<file path="src/rtl/option_streamer.sv">
// Option streamer: buffers header/option entries in a circular FIFO, then streams them to a
// solver, recycling kept options. Define STREAMER_PASS_CNT_EN to add the pass_cnt output.
module option_streamer #(
  parameter int unsigned SIZE  = 3,
  parameter int unsigned DEPTH = 64
) (
  input  logic            clk,
  input  logic            rst_n,
  input  logic            load_valid,
  output logic            load_ready,
  input  logic            load_header,
  input  logic [SIZE-1:0] load_data,
  input  logic            load_done,
  output logic            started,
  output logic [SIZE-1:0] option,
  output logic            valid_op,
  input  logic            put_back_to_FIFO,
  input  logic            solved,
  output logic [6:0]      options_amnt [2*SIZE],
`ifdef STREAMER_PASS_CNT_EN
  output logic [15:0]     pass_cnt,
`endif
  output logic            done
);

  localparam int unsigned Lines   = 2 * SIZE;
  localparam int unsigned PtrW    = $clog2(DEPTH);
  localparam logic [PtrW:0] FullCnt = DEPTH[PtrW:0];
  localparam logic [6:0]  AmntMax = 7'h7f;

  typedef enum logic [1:0] {StIdle, StLoad, StStream, StDone} state_e;

  typedef struct packed {
    logic            hdr;
    logic [SIZE-1:0] data;
  } entry_t;

  function automatic logic line_ok(input logic [SIZE-1:0] l);
    return 32'(l) < Lines;
  endfunction

  state_e          state_q, state_d;
  entry_t          mem_q [DEPTH];
  logic [PtrW-1:0] wptr_q, wptr_d, rptr_q, rptr_d;
  logic [PtrW:0]   cnt_q, cnt_d;
  logic [SIZE-1:0] cur_line_q, cur_line_d;
  logic            cur_vld_q, cur_vld_d;
  logic [SIZE-1:0] pop_line_q, pop_line_d;
  logic [SIZE-1:0] iss_line_q, iss_line_d;
  logic            iss_hdr_q, iss_hdr_d;
  logic [SIZE-1:0] option_q, option_d;
  logic            valid_q, valid_d;
  logic            started_q, started_d;
  logic            first_q, first_d;
  logic            ready_en_q;
  logic [6:0]      amnt_q [Lines];
  logic [6:0]      amnt_d [Lines];
`ifdef STREAMER_PASS_CNT_EN
  logic [15:0]     pass_cnt_q, pass_cnt_d;
`endif

  logic            accept;
  logic            push, pop;
  entry_t          push_data;
  entry_t          head;
  logic            repush;
  logic            drop_opt;
  logic [6:0]      hdr_cnt;

  // ready_en_q keeps load_ready low while reset is asserted and up to the first clock edge.
  assign load_ready = ready_en_q && (state_q == StIdle || state_q == StLoad) &&
                      (cnt_q != FullCnt);
  assign accept     = load_valid && load_ready;
  assign head       = mem_q[rptr_q];
  assign repush     = valid_q && (iss_hdr_q || put_back_to_FIFO);
  assign drop_opt   = valid_q && !iss_hdr_q && !put_back_to_FIFO;

  always_comb begin
    state_d    = state_q;
    cur_line_d = cur_line_q;
    cur_vld_d  = cur_vld_q;
    pop_line_d = pop_line_q;
    iss_line_d = iss_line_q;
    iss_hdr_d  = iss_hdr_q;
    option_d   = option_q;
    valid_d    = 1'b0;
    started_d  = 1'b0;
    first_d    = first_q;
    amnt_d     = amnt_q;
    push       = 1'b0;
    push_data  = '0;
    pop        = 1'b0;
    hdr_cnt    = '0;
`ifdef STREAMER_PASS_CNT_EN
    pass_cnt_d = pass_cnt_q;
`endif

    unique case (state_q)
      StIdle, StLoad: begin
        if (accept) begin
          if (load_header) begin
            push       = 1'b1;
            push_data  = {1'b1, load_data};
            cur_line_d = load_data;
            cur_vld_d  = 1'b1;
          end else if (cur_vld_q) begin
            // Options arriving before any header have no line and are dropped.
            push      = 1'b1;
            push_data = {1'b0, load_data};
            if (line_ok(cur_line_q) && amnt_q[cur_line_q] != AmntMax) begin
              amnt_d[cur_line_q] = amnt_q[cur_line_q] + 7'd1;
            end
          end
        end
        if (state_q == StIdle) begin
          if (load_done) begin
            state_d = StDone;
          end else if (accept) begin
            state_d = StLoad;
          end
        end else if (load_done) begin
          state_d = StStream;
          first_d = 1'b1;
        end
      end

      StStream: begin
        if (drop_opt && line_ok(iss_line_q) && amnt_q[iss_line_q] != '0) begin
          amnt_d[iss_line_q] = amnt_q[iss_line_q] - 7'd1;
        end
        if (repush) begin
          push      = 1'b1;
          push_data = {iss_hdr_q, option_q};
        end
        if (solved) begin
          state_d = StDone;
        end else if (cnt_q != '0) begin
          pop = 1'b1;
          if (head.hdr) begin
            pop_line_d = head.data;
            // amnt_d already reflects the option being retired this cycle.
            if (line_ok(head.data)) begin
              hdr_cnt = amnt_d[head.data];
            end
          end
          if (!head.hdr || hdr_cnt != '0) begin
            valid_d    = 1'b1;
            started_d  = first_q;
            first_d    = 1'b0;
            option_d   = head.data;
            iss_hdr_d  = head.hdr;
            iss_line_d = head.hdr ? head.data : pop_line_q;
`ifdef STREAMER_PASS_CNT_EN
            if (head.hdr && head.data == '0) begin
              pass_cnt_d = pass_cnt_q + 16'd1;
            end
`endif
          end
        end else if (!repush) begin
          state_d = StDone;
        end
      end

      default: ;
    endcase
  end

  always_comb begin
    wptr_d = push ? wptr_q + 1'b1 : wptr_q;
    rptr_d = pop ? rptr_q + 1'b1 : rptr_q;
    unique case ({push, pop})
      2'b10:   cnt_d = cnt_q + 1'b1;
      2'b01:   cnt_d = cnt_q - 1'b1;
      default: cnt_d = cnt_q;
    endcase
  end

  always_ff @(posedge clk) begin
    if (push) begin
      mem_q[wptr_q] <= push_data;
    end
  end

  always_ff @(posedge clk or negedge rst_n) begin
    if (!rst_n) begin
      state_q    <= StIdle;
      wptr_q     <= '0;
      rptr_q     <= '0;
      cnt_q      <= '0;
      cur_line_q <= '0;
      cur_vld_q  <= 1'b0;
      pop_line_q <= '0;
      iss_line_q <= '0;
      iss_hdr_q  <= 1'b0;
      option_q   <= '0;
      valid_q    <= 1'b0;
      started_q  <= 1'b0;
      first_q    <= 1'b0;
      ready_en_q <= 1'b0;
      amnt_q     <= '{default: '0};
`ifdef STREAMER_PASS_CNT_EN
      pass_cnt_q <= '0;
`endif
    end else begin
      state_q    <= state_d;
      wptr_q     <= wptr_d;
      rptr_q     <= rptr_d;
      cnt_q      <= cnt_d;
      cur_line_q <= cur_line_d;
      cur_vld_q  <= cur_vld_d;
      pop_line_q <= pop_line_d;
      iss_line_q <= iss_line_d;
      iss_hdr_q  <= iss_hdr_d;
      option_q   <= option_d;
      valid_q    <= valid_d;
      started_q  <= started_d;
      first_q    <= first_d;
      ready_en_q <= 1'b1;
      amnt_q     <= amnt_d;
`ifdef STREAMER_PASS_CNT_EN
      pass_cnt_q <= pass_cnt_d;
`endif
    end
  end

  assign valid_op     = valid_q;
  assign started      = started_q;
  assign option       = option_q;
  assign done         = (state_q == StDone);
  assign options_amnt = amnt_q;
`ifdef STREAMER_PASS_CNT_EN
  assign pass_cnt     = pass_cnt_q;
`endif

endmodule
</file>
<file path="config.mk">
export PLATFORM = ihp-sg13g2
export DESIGN_NAME = option_streamer
export DESIGN_NICKNAME = d
export VERILOG_FILES = /design/src/rtl/option_streamer.sv
export SDC_FILE = /design/constraint.sdc
export NUM_CORES = 1
export LEC_CHECK = 0
export BUFFER_PORTS_ARGS = -buffer_cell sg13g2_buf_2
export CORE_MARGIN = 25
export CORE_UTILIZATION = 62
export DETAILED_ROUTE_END_ITERATION = 6
export PLACE_DENSITY = 0.84
export SETUP_SLACK_MARGIN = 0.15
export SLEW_MARGIN = 0
export SYNTH_ARGS = -nofsm -noshare
export SYNTH_HDL_FRONTEND = slang
export SYNTH_SLANG_ARGS = --single-unit
</file>
<file path="constraint.sdc">
create_clock -name clk -period 2.9 [get_ports clk]
set_clock_uncertainty 0.05 [all_clocks]
set_input_delay 0.87 -clock clk [delete_from_list [all_inputs] [get_ports clk]]
set_output_delay 0.87 -clock clk [all_outputs]
set_load 0.005 [all_outputs]
</file>
==> flow_metrics.py, run 1 <==
metrics = {
    "run_status": {
        "status": "finished clean",
    },
    "placed_design": {
        "place_inst": 1767,
        "port_buffers": 58,
        "dp.final_hpwl_um": 46380,
        "routabilityCongestion": 0.5554,
    },
    "worst_setup_path": {
        "crit_chain": "buf_8, buf_8, buf_2, mux4_1, mux4_1, a22oi_1, and2_1, nor2_1, nand2_1, a21oi_1, a21oi_2, nor2b_2, buf_1, and2_1",
        "r2r-end": "started$_DFF_PN0_",
        "critPathSlowestCell": "dfrbpq_1",
        "cp_num_buf_inv": 4,
        "reg2reg_slack_ns": 0.35,
        "cp-start-kind": "register",
        "critical_path.top_delay_family": "simple AND/OR/NAND/NOR gates",
        "path_max_fanout": 8,
        "slowest_delay_ns": 0.31,
        "critPathArrivalTime_ns": 2.69,
        "endpoint_kind": "register",
        "crit_type": "reg -> reg",
        "crit_required_ns": 3.04,
        "reg2reg_from": "rptr_q[0]$_DFFE_PN0P_",
        "reg2regPathDepth": 14,
    },
    "global_routing": {
        "grt_pass1_vias": 12480,
        "grt_use_total_pct": 10.09,
        "grt_antenna_before_repair": 0,
        "grt.overflow.total": 0,
        "grt_max_degree": 9,
        "grt_pass1_wl_um": 92820,
    },
    "timing": {
        "clock.fmax_mhz": 392.8,
        "tns_ns": 0,
        "slew_headroom_pct": 73.66,
        "hold_violations": 0,
        "rsz0062_at_grt": "false",
        "max_slew.worst_pin.slew_ns": 0.6603,
        "drv_fanout": 0,
        "post-route-period-util_pct": 87.80,
        "slew_viol_final": 0,
        "post-route-min-period_ns": 2.546,
        "setup_violations": 0,
    },
    "synthesis": {
        "avgSynthCellArea_um2": 22.12,
        "synth_comb_area_leader": "multiplexers",
        "yosysWarnings": 1,
        "muxShareOfSynthArea_pct": 25.17,
        "synth_xor_area_share_pct": 1.277,
        "synth_area_um2": 32960,
        "synth_cells": 1490,
        "ys_ff_latch": 337,
        "synth_compound_area_share_pct": 4.962,
        "synth_simple_gate_area_share_pct": 10.56,
        "synthDominantCellAreaShare_pct": 50.09,
        "ys_types": 45,
        "yosysTopAreaCell": "dfrbpq_1",
        "seq_area_frac_synth_pct": 50.09,
        "synthTopCellsByArea": "dfrbpq_1, mux2_1, mux4_1, nand2_1, buf_8",
    },
    "drt": {
        "vias_per_cell": 6.648,
        "drt-metal2-wl_um": 30630,
        "ant_nets": 0,
        "drc": 0,
        "dr_wl_metal3_um": 26480,
        "avgRoutedWirePerCell_um": 33.40,
        "drt_iter0_markers": 701,
        "metal4_length_um": 3901,
        "vias": 12160,
        "first_pass_iters": 4,
        "routed_wirelength_um": 61090,
    },
    "floorplan": {
        "rows": 60,
        "io_pins": 59,
        "die_x_um": 280.6,
        "die_h_um": 280.6,
        "initial_utilization_pct": 63.21,
        "dieArea_um2": 78720,
        "taps": 0,
        "design.core.area_um2": 52150,
    },
    "power_and_ir_drop": {
        "ir_drop_mv": 10.45,
        "p_per_area_nw_per_um2": 360.2,
        "leakage_nw": 1230,
    },
    "clock_tree": {
        "cts_buffer_depth": 3,
        "cts_tree": "done",
        "clk_latency_ns": 0.32,
        "cts-buffers-inserted": 52,
        "cts_num_sinks": 337,
        "clk_pin_slew_ns": 0.03,
        "cts_hold_buf": 0,
        "htreeDepth": 3,
        "cts-root-buf": "buf_8",
    },
    "finish": {
        "seq_area_um2": 16510,
        "stdcell_count": 1829,
        "antenna_cells": 0,
        "final_nets": 1834,
        "multi_input_area_um2": 13830,
        "drive_above_1_share_pct": 11.43,
        "area_growth_pct": 10.96,
        "fill_cells": 2174,
    },
    "worst_hold_path": {
        "whs_path_depth": 1,
        "hp-start": "cnt_q[6]$_DFFE_PN0P_",
        "worstHoldPathType": "reg -> reg",
        "worstHoldEndpoint": "cnt_q[6]$_DFFE_PN0P_",
    },
    "flow_run": {
        "max_cap_violations": 0,
    },
}
cell usage in the layout, fill, tap and decap left out, drive strengths merged, types with 24 or more instances in the layout:
cell type / Yosys / layout
nor2b: 34 / 34
buf: 177 / 259
a221oi: 38 / 38
dfrbpq: 337 / 337
nand3: 24 / 24
mux2: 306 / 306
a21oi: 36 / 36
nand2: 115 / 115
nor2: 67 / 67
nor3: 31 / 31
o21ai: 41 / 41
mux4: 72 / 72
a22oi: 24 / 24
nand2b: 29 / 29
inv: 41 / 42
and2: 24 / 24
tiehi: 1 / 257
flip-flops by register name, indices dropped and copies added (netlist names), 2 cells and up:
name and flops:
mem_q 256, cur_line_q 3, iss_line_q 3, options_amnt 42, rptr_q 6, wptr_q 6
cnt_q 7, pop_line_q 3, option 3, state_q 2
per-stage QoR:
step / hold WS (ns) / util [%] / setup WS [ns] / power [mW] / cell area [um2]
3_5_place_dp: 0.2324 / 65.40 / 0.1252 / 9.155 / 34110
6_report: 0.2421 / 70.14 / 0.3539 / 13.17 / 36580
4_1_cts: 0.2407 / 70.08 / 0.2703 / 13.15 / 36550
5_1_grt: 0.2500 / 70.14 / 0.2008 / 13.49 / 36580
2_1_floorplan: 0.2044 / - / 0.6376 / 8.899 / 34820
3_3_place_gp: 0.2162 / 65.40 / 0.1959 / 9.117 / 34110
what timing repair did:
action / CTS / global route
setup buffers: 0 / 3
gates resized for setup: 0 / 1
setup endpoints to repair: 0 / 4
synth_stat cells, drive strengths merged:
| cell type | number |
|---|---|
| nor4 | 12 |
| buf | 177 |
| nand2b | 29 |
| a221oi | 38 |
| o21ai | 41 |
| a21o | 9 |
| mux4 | 72 |
| nor2 | 67 |
| xor2 | 7 |
| mux2 | 306 |
| tiehi | 1 |
| a21oi | 36 |
| and3 | 7 |
| xnor2 | 22 |
| inv | 41 |
| nand4 | 5 |
| nand3b | 10 |
| nor3 | 31 |
| nor2b | 34 |
| nand3 | 24 |
| nand2 | 115 |
| or3 | 4 |
| or2 | 11 |
| and2 | 24 |
| a22oi | 24 |
| or4 | 3 |
| and4 | 3 |
| dfrbpq | 337 |
worst register-to-register path, stage delays in order, from the launching register on:
cell      delay (ns)
dfrbpq_1        0.31
buf_8           0.16
buf_8           0.11
buf_2           0.20
mux4_1          0.30
mux4_1          0.21
a22oi_1         0.10
and2_1          0.23
nor2_1          0.10
nand2_1         0.05
a21oi_1         0.04
a21oi_2         0.09
nor2b_2         0.20
buf_1           0.16
and2_1          0.11
power by group:
part	switching, mW	internal, mW
Clock	1.35	2.67
Combinational	0.953	1.43
Sequential	0.234	6.54
Total	2.53	10.6
cell families after synthesis:
group / Yosys count
AO/OA/AOI/OAI: 148
XOR/XNOR: 29
flip-flops: 337
buffers and inverters: 218
AND/OR/NAND/NOR: 379
other: 1
multiplexers: 378
routing by layer:
| metal | vias up | part of all wire [%] | track usage, % |
|---|---|---|---|
| Metal5 | - | 0.12 | 0 |
| Metal4 | 8 | 6.4 | 0.8731 |
| Metal3 | 471 | 43 | 15.56 |
| Metal2 | 5655 | 50 | 24.98 |
| Metal1 | 6026 | - | - |
area by class of cell:
type	instances	share of cell area, %
multi-input combinational	934	37.82
clock inverter	1	0.01488
clock buffer	58	6.657
tie	257	5.099
inverter	41	0.6548
sequential	337	45.14
timing repair buffer	201	4.613
worst max-delay path by stage:
| stage | end | startpoint | cells past startpoint | slack [ns] |
|---|---|---|---|---|
| after floorplan | mem_q[3][0]$_DFFE_PP_ | load_valid | 11 | 0.64 |
| after global placement | mem_q[11][1]$_DFFE_PP_ | load_valid | 10 | 0.20 |
| after detailed placement | mem_q[11][3]$_DFFE_PP_ | load_valid | 10 | 0.13 |
| after CTS | option[1]$_DFFE_PN0P_ | rptr_q[1]$_DFFE_PN0P_ | 13 | 0.27 |
| after global routing | started$_DFF_PN0_ | rptr_q[0]$_DFFE_PN0P_ | 14 | 0.20 |
| final | started$_DFF_PN0_ | rptr_q[0]$_DFFE_PN0P_ | 14 | 0.35 |
Power figures use the tool's default switching activity.
==> run 2: changes to the inputs <==
--- a/config.mk
+++ b/config.mk
@@ -5,11 +5,11 @@
 export SDC_FILE = /design/constraint.sdc
 export NUM_CORES = 1
 export LEC_CHECK = 0
-export BUFFER_PORTS_ARGS = -buffer_cell sg13g2_buf_2
 export CORE_MARGIN = 25
-export CORE_UTILIZATION = 62
+export CORE_UTILIZATION = 63
 export DETAILED_ROUTE_END_ITERATION = 6
-export PLACE_DENSITY = 0.84
+export DONT_BUFFER_PORTS = 1
+export PLACE_DENSITY = 0.83
 export SETUP_SLACK_MARGIN = 0.15
 export SLEW_MARGIN = 0
 export SYNTH_ARGS = -nofsm -noshare
==> run 2 against run 1 <==
  * Critical path depth did not move
  * Core utilization decreased by 0.61 points
  * Sequential share of layout area grew 0.78 points
  * Non-clock buffer count fell by 73
  * Fmax up 0.32%
  * Clock power about the same
  * Largest cell class unchanged
  * Sequential power barely moved
  * Flip-flop and latch count stayed put
==> flow_metrics.py, run 2 (same netlist as run 1, synthesis figures left out) <==
metrics = {
    "drt": {
        "ant_nets": 0,
        "drt_iter0_markers": 707,
        "avgRoutedWirePerCell_um": 34.45,
        "first_pass_iters": 4,
        "vias_per_cell": 6.835,
        "drc": 0,
        "vias": 12003,
        "routed_wirelength_um": 60490,
    },
    "global_routing": {
        "grt_pass1_wl_um": 91990,
        "grt_max_degree": 82,
        "grt_antenna_before_repair": 0,
        "grt_use_total_pct": 10.14,
        "groute.layer.metal2.usage_pct": 25.20,
        "grt_pass1_vias": 12261,
        "busiest_layer": "Metal2",
        "metal4_usage_pct": 0.5055,
        "grt.overflow.total": 0,
        "grtUsagemetal3_pct": 15.85,
    },
    "power_and_ir_drop": {
        "leakage_nw": 1250,
        "p_per_area_nw_per_um2": 364.2,
        "ir_drop_mv": 3.505,
    },
    "worst_setup_path": {
        "endpoint_kind": "register",
        "slowest_delay_ns": 0.41,
        "crit_required_ns": 3.04,
        "critPathSlowestCell": "dfrbpq_1",
        "critPathArrivalTime_ns": 2.67,
        "path_max_fanout": 8,
        "crit_chain": "buf_8, buf_2, mux4_1, mux2_1, nand3_1, a21o_1, nand3_1, buf_1, nor2_1, a22oi_1, a21oi_2, nor2b_2, buf_1, o21ai_1",
        "reg2regPathDepth": 14,
        "crit_type": "reg -> reg",
        "cp-start-kind": "register",
    },
    "timing": {
        "slew_headroom_pct": 70.02,
        "setup_slack_ns": 0.3620,
        "setup_violations": 0,
        "slew_viol_final": 0,
        "max_slew.worst_pin.slew_ns": 0.7517,
        "tns_ns": 0,
        "post-route-min-period_ns": 2.538,
        "post-route-period-util_pct": 87.52,
        "rsz0062_at_grt": "false",
        "clock.fmax_mhz": 394.0,
        "drv_fanout": 0,
        "hold_violations": 0,
        "whs_ns": 0.2409,
    },
    "finish": {
        "fill_cells": 2089,
        "regMostFlops": "mem_q",
        "area_growth_pct": 9.077,
        "layout_common_cells": "dfrbpq_1, mux2_1, tiehi",
        "stdcell_count": 1756,
        "mostFrequentLayoutCell": "dfrbpq_1",
        "antenna_cells": 0,
        "drive_above_1_share_pct": 8.542,
        "largest_reg_flops": 256,
        "final_nets": 1761,
    },
    "placed_design": {
        "dp.final_hpwl_um": 45940,
        "place_inst": 1692,
        "routabilityCongestion": 0.5421,
        "port_buffers": 0,
        "pre_cts_ws_ns": 0.2829,
    },
    "worst_hold_path": {
        "whs_path_depth": 1,
        "worstHoldPathType": "reg -> reg",
    },
    "floorplan": {
        "taps": 0,
        "die_h_um": 278.7,
        "dieArea_um2": 77690,
        "rows": 60,
        "design.core.area_um2": 51710,
        "die_x_um": 278.7,
        "initial_utilization_pct": 63.74,
        "io_pins": 59,
    },
    "clock_tree": {
        "cts_num_sinks": 337,
        "cts_setup_buffers": 0,
        "cts_hold_buf": 0,
        "clk_pin_slew_ns": 0.03,
        "htreeDepth": 3,
        "ctsResizeCount": 0,
        "cts_buffer_depth": 3,
        "cts-root-buf": "buf_8",
        "clk_latency_ns": 0.32,
        "cts_tree": "done",
        "cts-buffers-inserted": 52,
    },
    "flow_run": {
        "max_cap_violations": 0,
    },
    "run_status": {
        "status": "finished clean",
    },
}
## run 2: layout make-up
cell class | instances | area, um2 | share of cell area (%)
Tie cell | 257 | 1865 | 5.188
Clock buffer | 58 | 2435 | 6.772
Multi-Input combinational cell | 934 | 13830 | 38.48
Sequential cell | 337 | 16510 | 45.92
Inverter | 41 | 239.5 | 0.6661
Timing Repair Buffer | 128 | 1065 | 2.962
Clock inverter | 1 | 5.443 | 0.01514
## run 2: metrics by stage
step | cell area (um2) | utilization, % | total power [mW]
floorplan | 34820 | - | 8.899
global placement | 33470 | 64.72 | 9.053
detailed placement | 33470 | 64.72 | 9.080
CTS | 35910 | 69.44 | 13.07
global route | 35950 | 69.53 | 13.42
finish | 35950 | 69.53 | 13.10
## run 2: worst paths after layout
| kind | startpoint | endpoint | slack (ns) |
|---|---|---|---|
| setup / recovery | rptr_q[0]$_DFFE_PN0P_ | option[1]$_DFFE_PN0P_ | 0.36 |
| hold / removal | cnt_q[3]$_DFFE_PN0P_ | cnt_q[3]$_DFFE_PN0P_ | 0.24 |
| setup reg to reg | rptr_q[0]$_DFFE_PN0P_ | option[1]$_DFFE_PN0P_ | 0.36 |
| hold reg to reg | cnt_q[3]$_DFFE_PN0P_ | cnt_q[3]$_DFFE_PN0P_ | 0.24 |
| max in group asynchronous | rst_n | options_amnt[27]$_DFFE_PN0P_ | 2.13 |
| min in group asynchronous | rst_n | options_amnt[29]$_DFFE_PN0P_ | 0.60 |
## run 2: critical path, delay by kind of cell, from the launching register on
kind	cells	cell delay (ns)
buf+inv	4	0.62
simple gates	4	0.49
compound gates	4	0.47
flops	1	0.41
mux	2	0.37
## run 2: layer usage
metal,wire length (um),vias to the layer above
Metal5,61,-
Metal4,3555,6
Metal2,30400,5655
Metal1,-,5887
Metal3,26470,455
## run 2: power breakdown
| part | total, mW | internal, mW | switching, mW |
|---|---|---|---|
| clock | 4.02 | 2.67 | 1.35 |
| sequential | 6.78 | 6.54 | 0.243 |
| combinational | 2.30 | 1.40 | 0.902 |
| total | 13.1 | 10.6 | 2.49 |
==> run 3: changes to the inputs <==
--- a/config.mk
+++ b/config.mk
@@ -6,10 +6,10 @@
 export NUM_CORES = 1
 export LEC_CHECK = 0
 export CORE_MARGIN = 25
-export CORE_UTILIZATION = 63
+export CORE_UTILIZATION = 58
 export DETAILED_ROUTE_END_ITERATION = 6
 export DONT_BUFFER_PORTS = 1
-export PLACE_DENSITY = 0.83
+export PLACE_DENSITY = 0.78
 export SETUP_SLACK_MARGIN = 0.15
 export SLEW_MARGIN = 0
 export SYNTH_ARGS = -nofsm -noshare
==> constraint.sdc (replaced) <==
create_clock -name clk -period 3.01 [get_ports clk]
set_clock_uncertainty 0.05 [all_clocks]
set_input_delay 0.903 -clock clk [delete_from_list [all_inputs] [get_ports clk]]
set_output_delay 0.903 -clock clk [all_outputs]
set_load 0.005 [all_outputs]
==> run 3 against run 2 <==
  * Final cell count decreased by 0.17%
  * Via count decreased by 1.7%
  * Largest cell class unchanged
  * Highest routed layer unchanged
  * Core utilization decreased by 5.0 points
  * Count of clock-buffer cells in the layout unchanged
  * Worst hold slack got worse by 0.014 ns
==> flow_metrics.py, run 3 (same netlist as run 1, synthesis figures left out) <==
metrics = {
    "timing": {
        "clock.fmax_mhz": 389.0,
        "post-route-period-util_pct": 85.41,
        "post-route-min-period_ns": 2.571,
        "hold_violations": 0,
        "drv_fanout": 0,
        "setup_violations": 0,
        "rsz0062_at_grt": "false",
        "max_slew.worst_pin.slew_ns": 0.6957,
        "slew_headroom_pct": 72.25,
        "setup_slack_ns": 0.4392,
        "slew_viol_final": 0,
        "whs_ns": 0.2264,
        "tns_ns": 0,
    },
    "clock_tree": {
        "clk_pin_slew_ns": 0.03,
        "cts-root-buf": "buf_8",
        "htreeDepth": 3,
        "ctsResizeCount": 0,
        "clk_latency_ns": 0.33,
        "cts_hold_buf": 0,
        "cts_num_sinks": 337,
        "cts_tree": "done",
        "cts_setup_buffers": 0,
        "cts_buffer_depth": 3,
        "cts-buffers-inserted": 52,
    },
    "power_and_ir_drop": {
        "p_switching_mw": 2.404,
        "total_power_mw": 12.60,
        "clkPwrFrac_pct": 30.8,
        "p_per_area_nw_per_um2": 350.5,
        "power.internal_mw": 10.20,
        "leakage_nw": 1485,
        "ir_drop_mv": 4.875,
        "seq_power_share_pct": 51.8,
        "p_sw_share_pct": 19.07,
        "comb_power_share_pct": 17.4,
    },
    "global_routing": {
        "grt_max_degree": 82,
        "grt_pass1_wl_um": 90520,
        "grt_pass1_vias": 12256,
        "grt_use_total_pct": 9.162,
        "grt.overflow.total": 0,
        "grt_antenna_before_repair": 0,
    },
    "drt": {
        "vias": 11796,
        "routed_wirelength_um": 59570,
        "ant_nets": 0,
        "avgRoutedWirePerCell_um": 33.98,
        "drc": 0,
        "drt_iter0_markers": 907,
        "vias_per_cell": 6.729,
        "first_pass_iters": 5,
    },
    "worst_setup_path": {
        "critical_path.top_delay_family": "simple AND/OR/NAND/NOR gates",
        "crit_end": "started$_DFF_PN0_",
        "reg2reg_slack_ns": 0.44,
        "critPathArrivalTime_ns": 2.72,
        "slowest_delay_ns": 0.32,
        "crit_chain": "buf_1, mux4_1, mux2_1, mux2_1, a22oi_1, nand3_1, nor3_1, o21ai_1, a21oi_2, nor2b_2, buf_1, and2_1",
        "critPathSlowestCell": "mux4_1",
        "cp-start-kind": "register",
        "reg2regPathDepth": 12,
        "crit_required_ns": 3.16,
        "cp.depth": 12,
        "reg2reg_from": "rptr_q[0]$_DFFE_PN0P_",
        "r2r-end": "started$_DFF_PN0_",
        "crit_type": "reg -> reg",
        "endpoint_kind": "register",
        "cp_num_buf_inv": 2,
        "crit_start": "rptr_q[0]$_DFFE_PN0P_",
        "path_max_fanout": 8,
    },
    "floorplan": {
        "io_pins": 59,
        "rows": 62,
        "die_h_um": 288.4,
        "dieArea_um2": 83170,
        "taps": 0,
        "die_x_um": 288.4,
        "design.core.area_um2": 55680,
        "initial_utilization_pct": 59.20,
    },
    "finish": {
        "stdcell_count": 1753,
        "final_nets": 1758,
        "fill_cells": 2476,
        "drive_above_1_share_pct": 8.214,
        "layout_common_cells": "dfrbpq_1, mux2_1, tiehi",
        "largest_reg_flops": 256,
        "regMostFlops": "mem_q",
        "mostFrequentLayoutCell": "dfrbpq_1",
        "area_growth_pct": 9.066,
        "antenna_cells": 0,
    },
    "placed_design": {
        "port_buffers": 0,
        "dp.final_hpwl_um": 45180,
        "pre_cts_ws_ns": 0.2595,
        "place_inst": 1694,
        "routabilityCongestion": 0.5253,
    },
    "run_status": {
        "status": "finished clean",
    },
    "worst_hold_path": {
        "worstHoldPathType": "reg -> reg",
    },
    "flow_run": {
        "max_cap_violations": 0,
    },
}
## run 3: cell types whose count changed in the layout (fill, tap and decap cells not counted)
| cell | previous run | this run |
|---|---|---|
| buf_2 | 19 | 11 |
| buf_8 | 13 | 15 |
| buf_1 | 100 | 103 |
## run 3: worst register-to-register path, stage by stage (launching register included)
cell	delay, ns
dfrbpq_1	0.30
buf_1	0.29
mux4_1	0.32
mux2_1	0.15
mux2_1	0.15
a22oi_1	0.09
nand3_1	0.29
nor3_1	0.19
o21ai_1	0.10
a21oi_2	0.08
nor2b_2	0.23
buf_1	0.13
and2_1	0.09
## run 3: worst min path at each step
stage	startpoint	endpoint	slack, ns	cells past startpoint
after floorplan	first_q$_DFFE_PN0P_	started$_DFF_PN0_	0.20	1
after global placement	first_q$_DFFE_PN0P_	started$_DFF_PN0_	0.22	1
after detailed placement	first_q$_DFFE_PN0P_	started$_DFF_PN0_	0.22	1
after CTS	first_q$_DFFE_PN0P_	started$_DFF_PN0_	0.23	1
after global routing	first_q$_DFFE_PN0P_	started$_DFF_PN0_	0.23	1
final	first_q$_DFFE_PN0P_	started$_DFF_PN0_	0.23	1
## run 3: final cells by class
| cell class | instances | area [um2] | area share, % |
|---|---|---|---|
| clock buffer | 58 | 2435 | 6.773 |
| clock inverter | 1 | 5.443 | 0.01514 |
| inverter | 41 | 239.5 | 0.6662 |
| multi-input combinational | 934 | 13830 | 38.48 |
| sequential | 337 | 16510 | 45.92 |
| tie | 257 | 1865 | 5.188 |
| timing repair buffer | 125 | 1061 | 2.952 |
## run 3: routing by layer
| metal | vias to the layer above | GRT usage, % | routed length (um) |
|---|---|---|---|
| Metal1 | 5888 | - | - |
| Metal3 | 433 | 14.85 | 26480 |
| Metal2 | 5461 | 21.97 | 29530 |
| Metal5 | - | 0 | 165 |
| Metal4 | 14 | 0.5659 | 3387 |
## run 3: power by group through the flow
stage	clock network [mW]	registers, mW	logic [mW]
after floorplan	0	6.40	2.17
after global placement	0	6.57	2.15
after detailed placement	0	6.58	2.17
after CTS	3.89	6.53	2.18
after global routing	4.05	6.56	2.30
final	3.88	6.53	2.20
## run 3: metrics by stage
step	util [%]	instance area, um2
4_1_cts	64.56	35950
3_5_place_dp	60.18	33510
3_3_place_gp	60.18	33510
6_report	64.56	35950
2_1_floorplan	-	34820
5_1_grt	64.56	35950
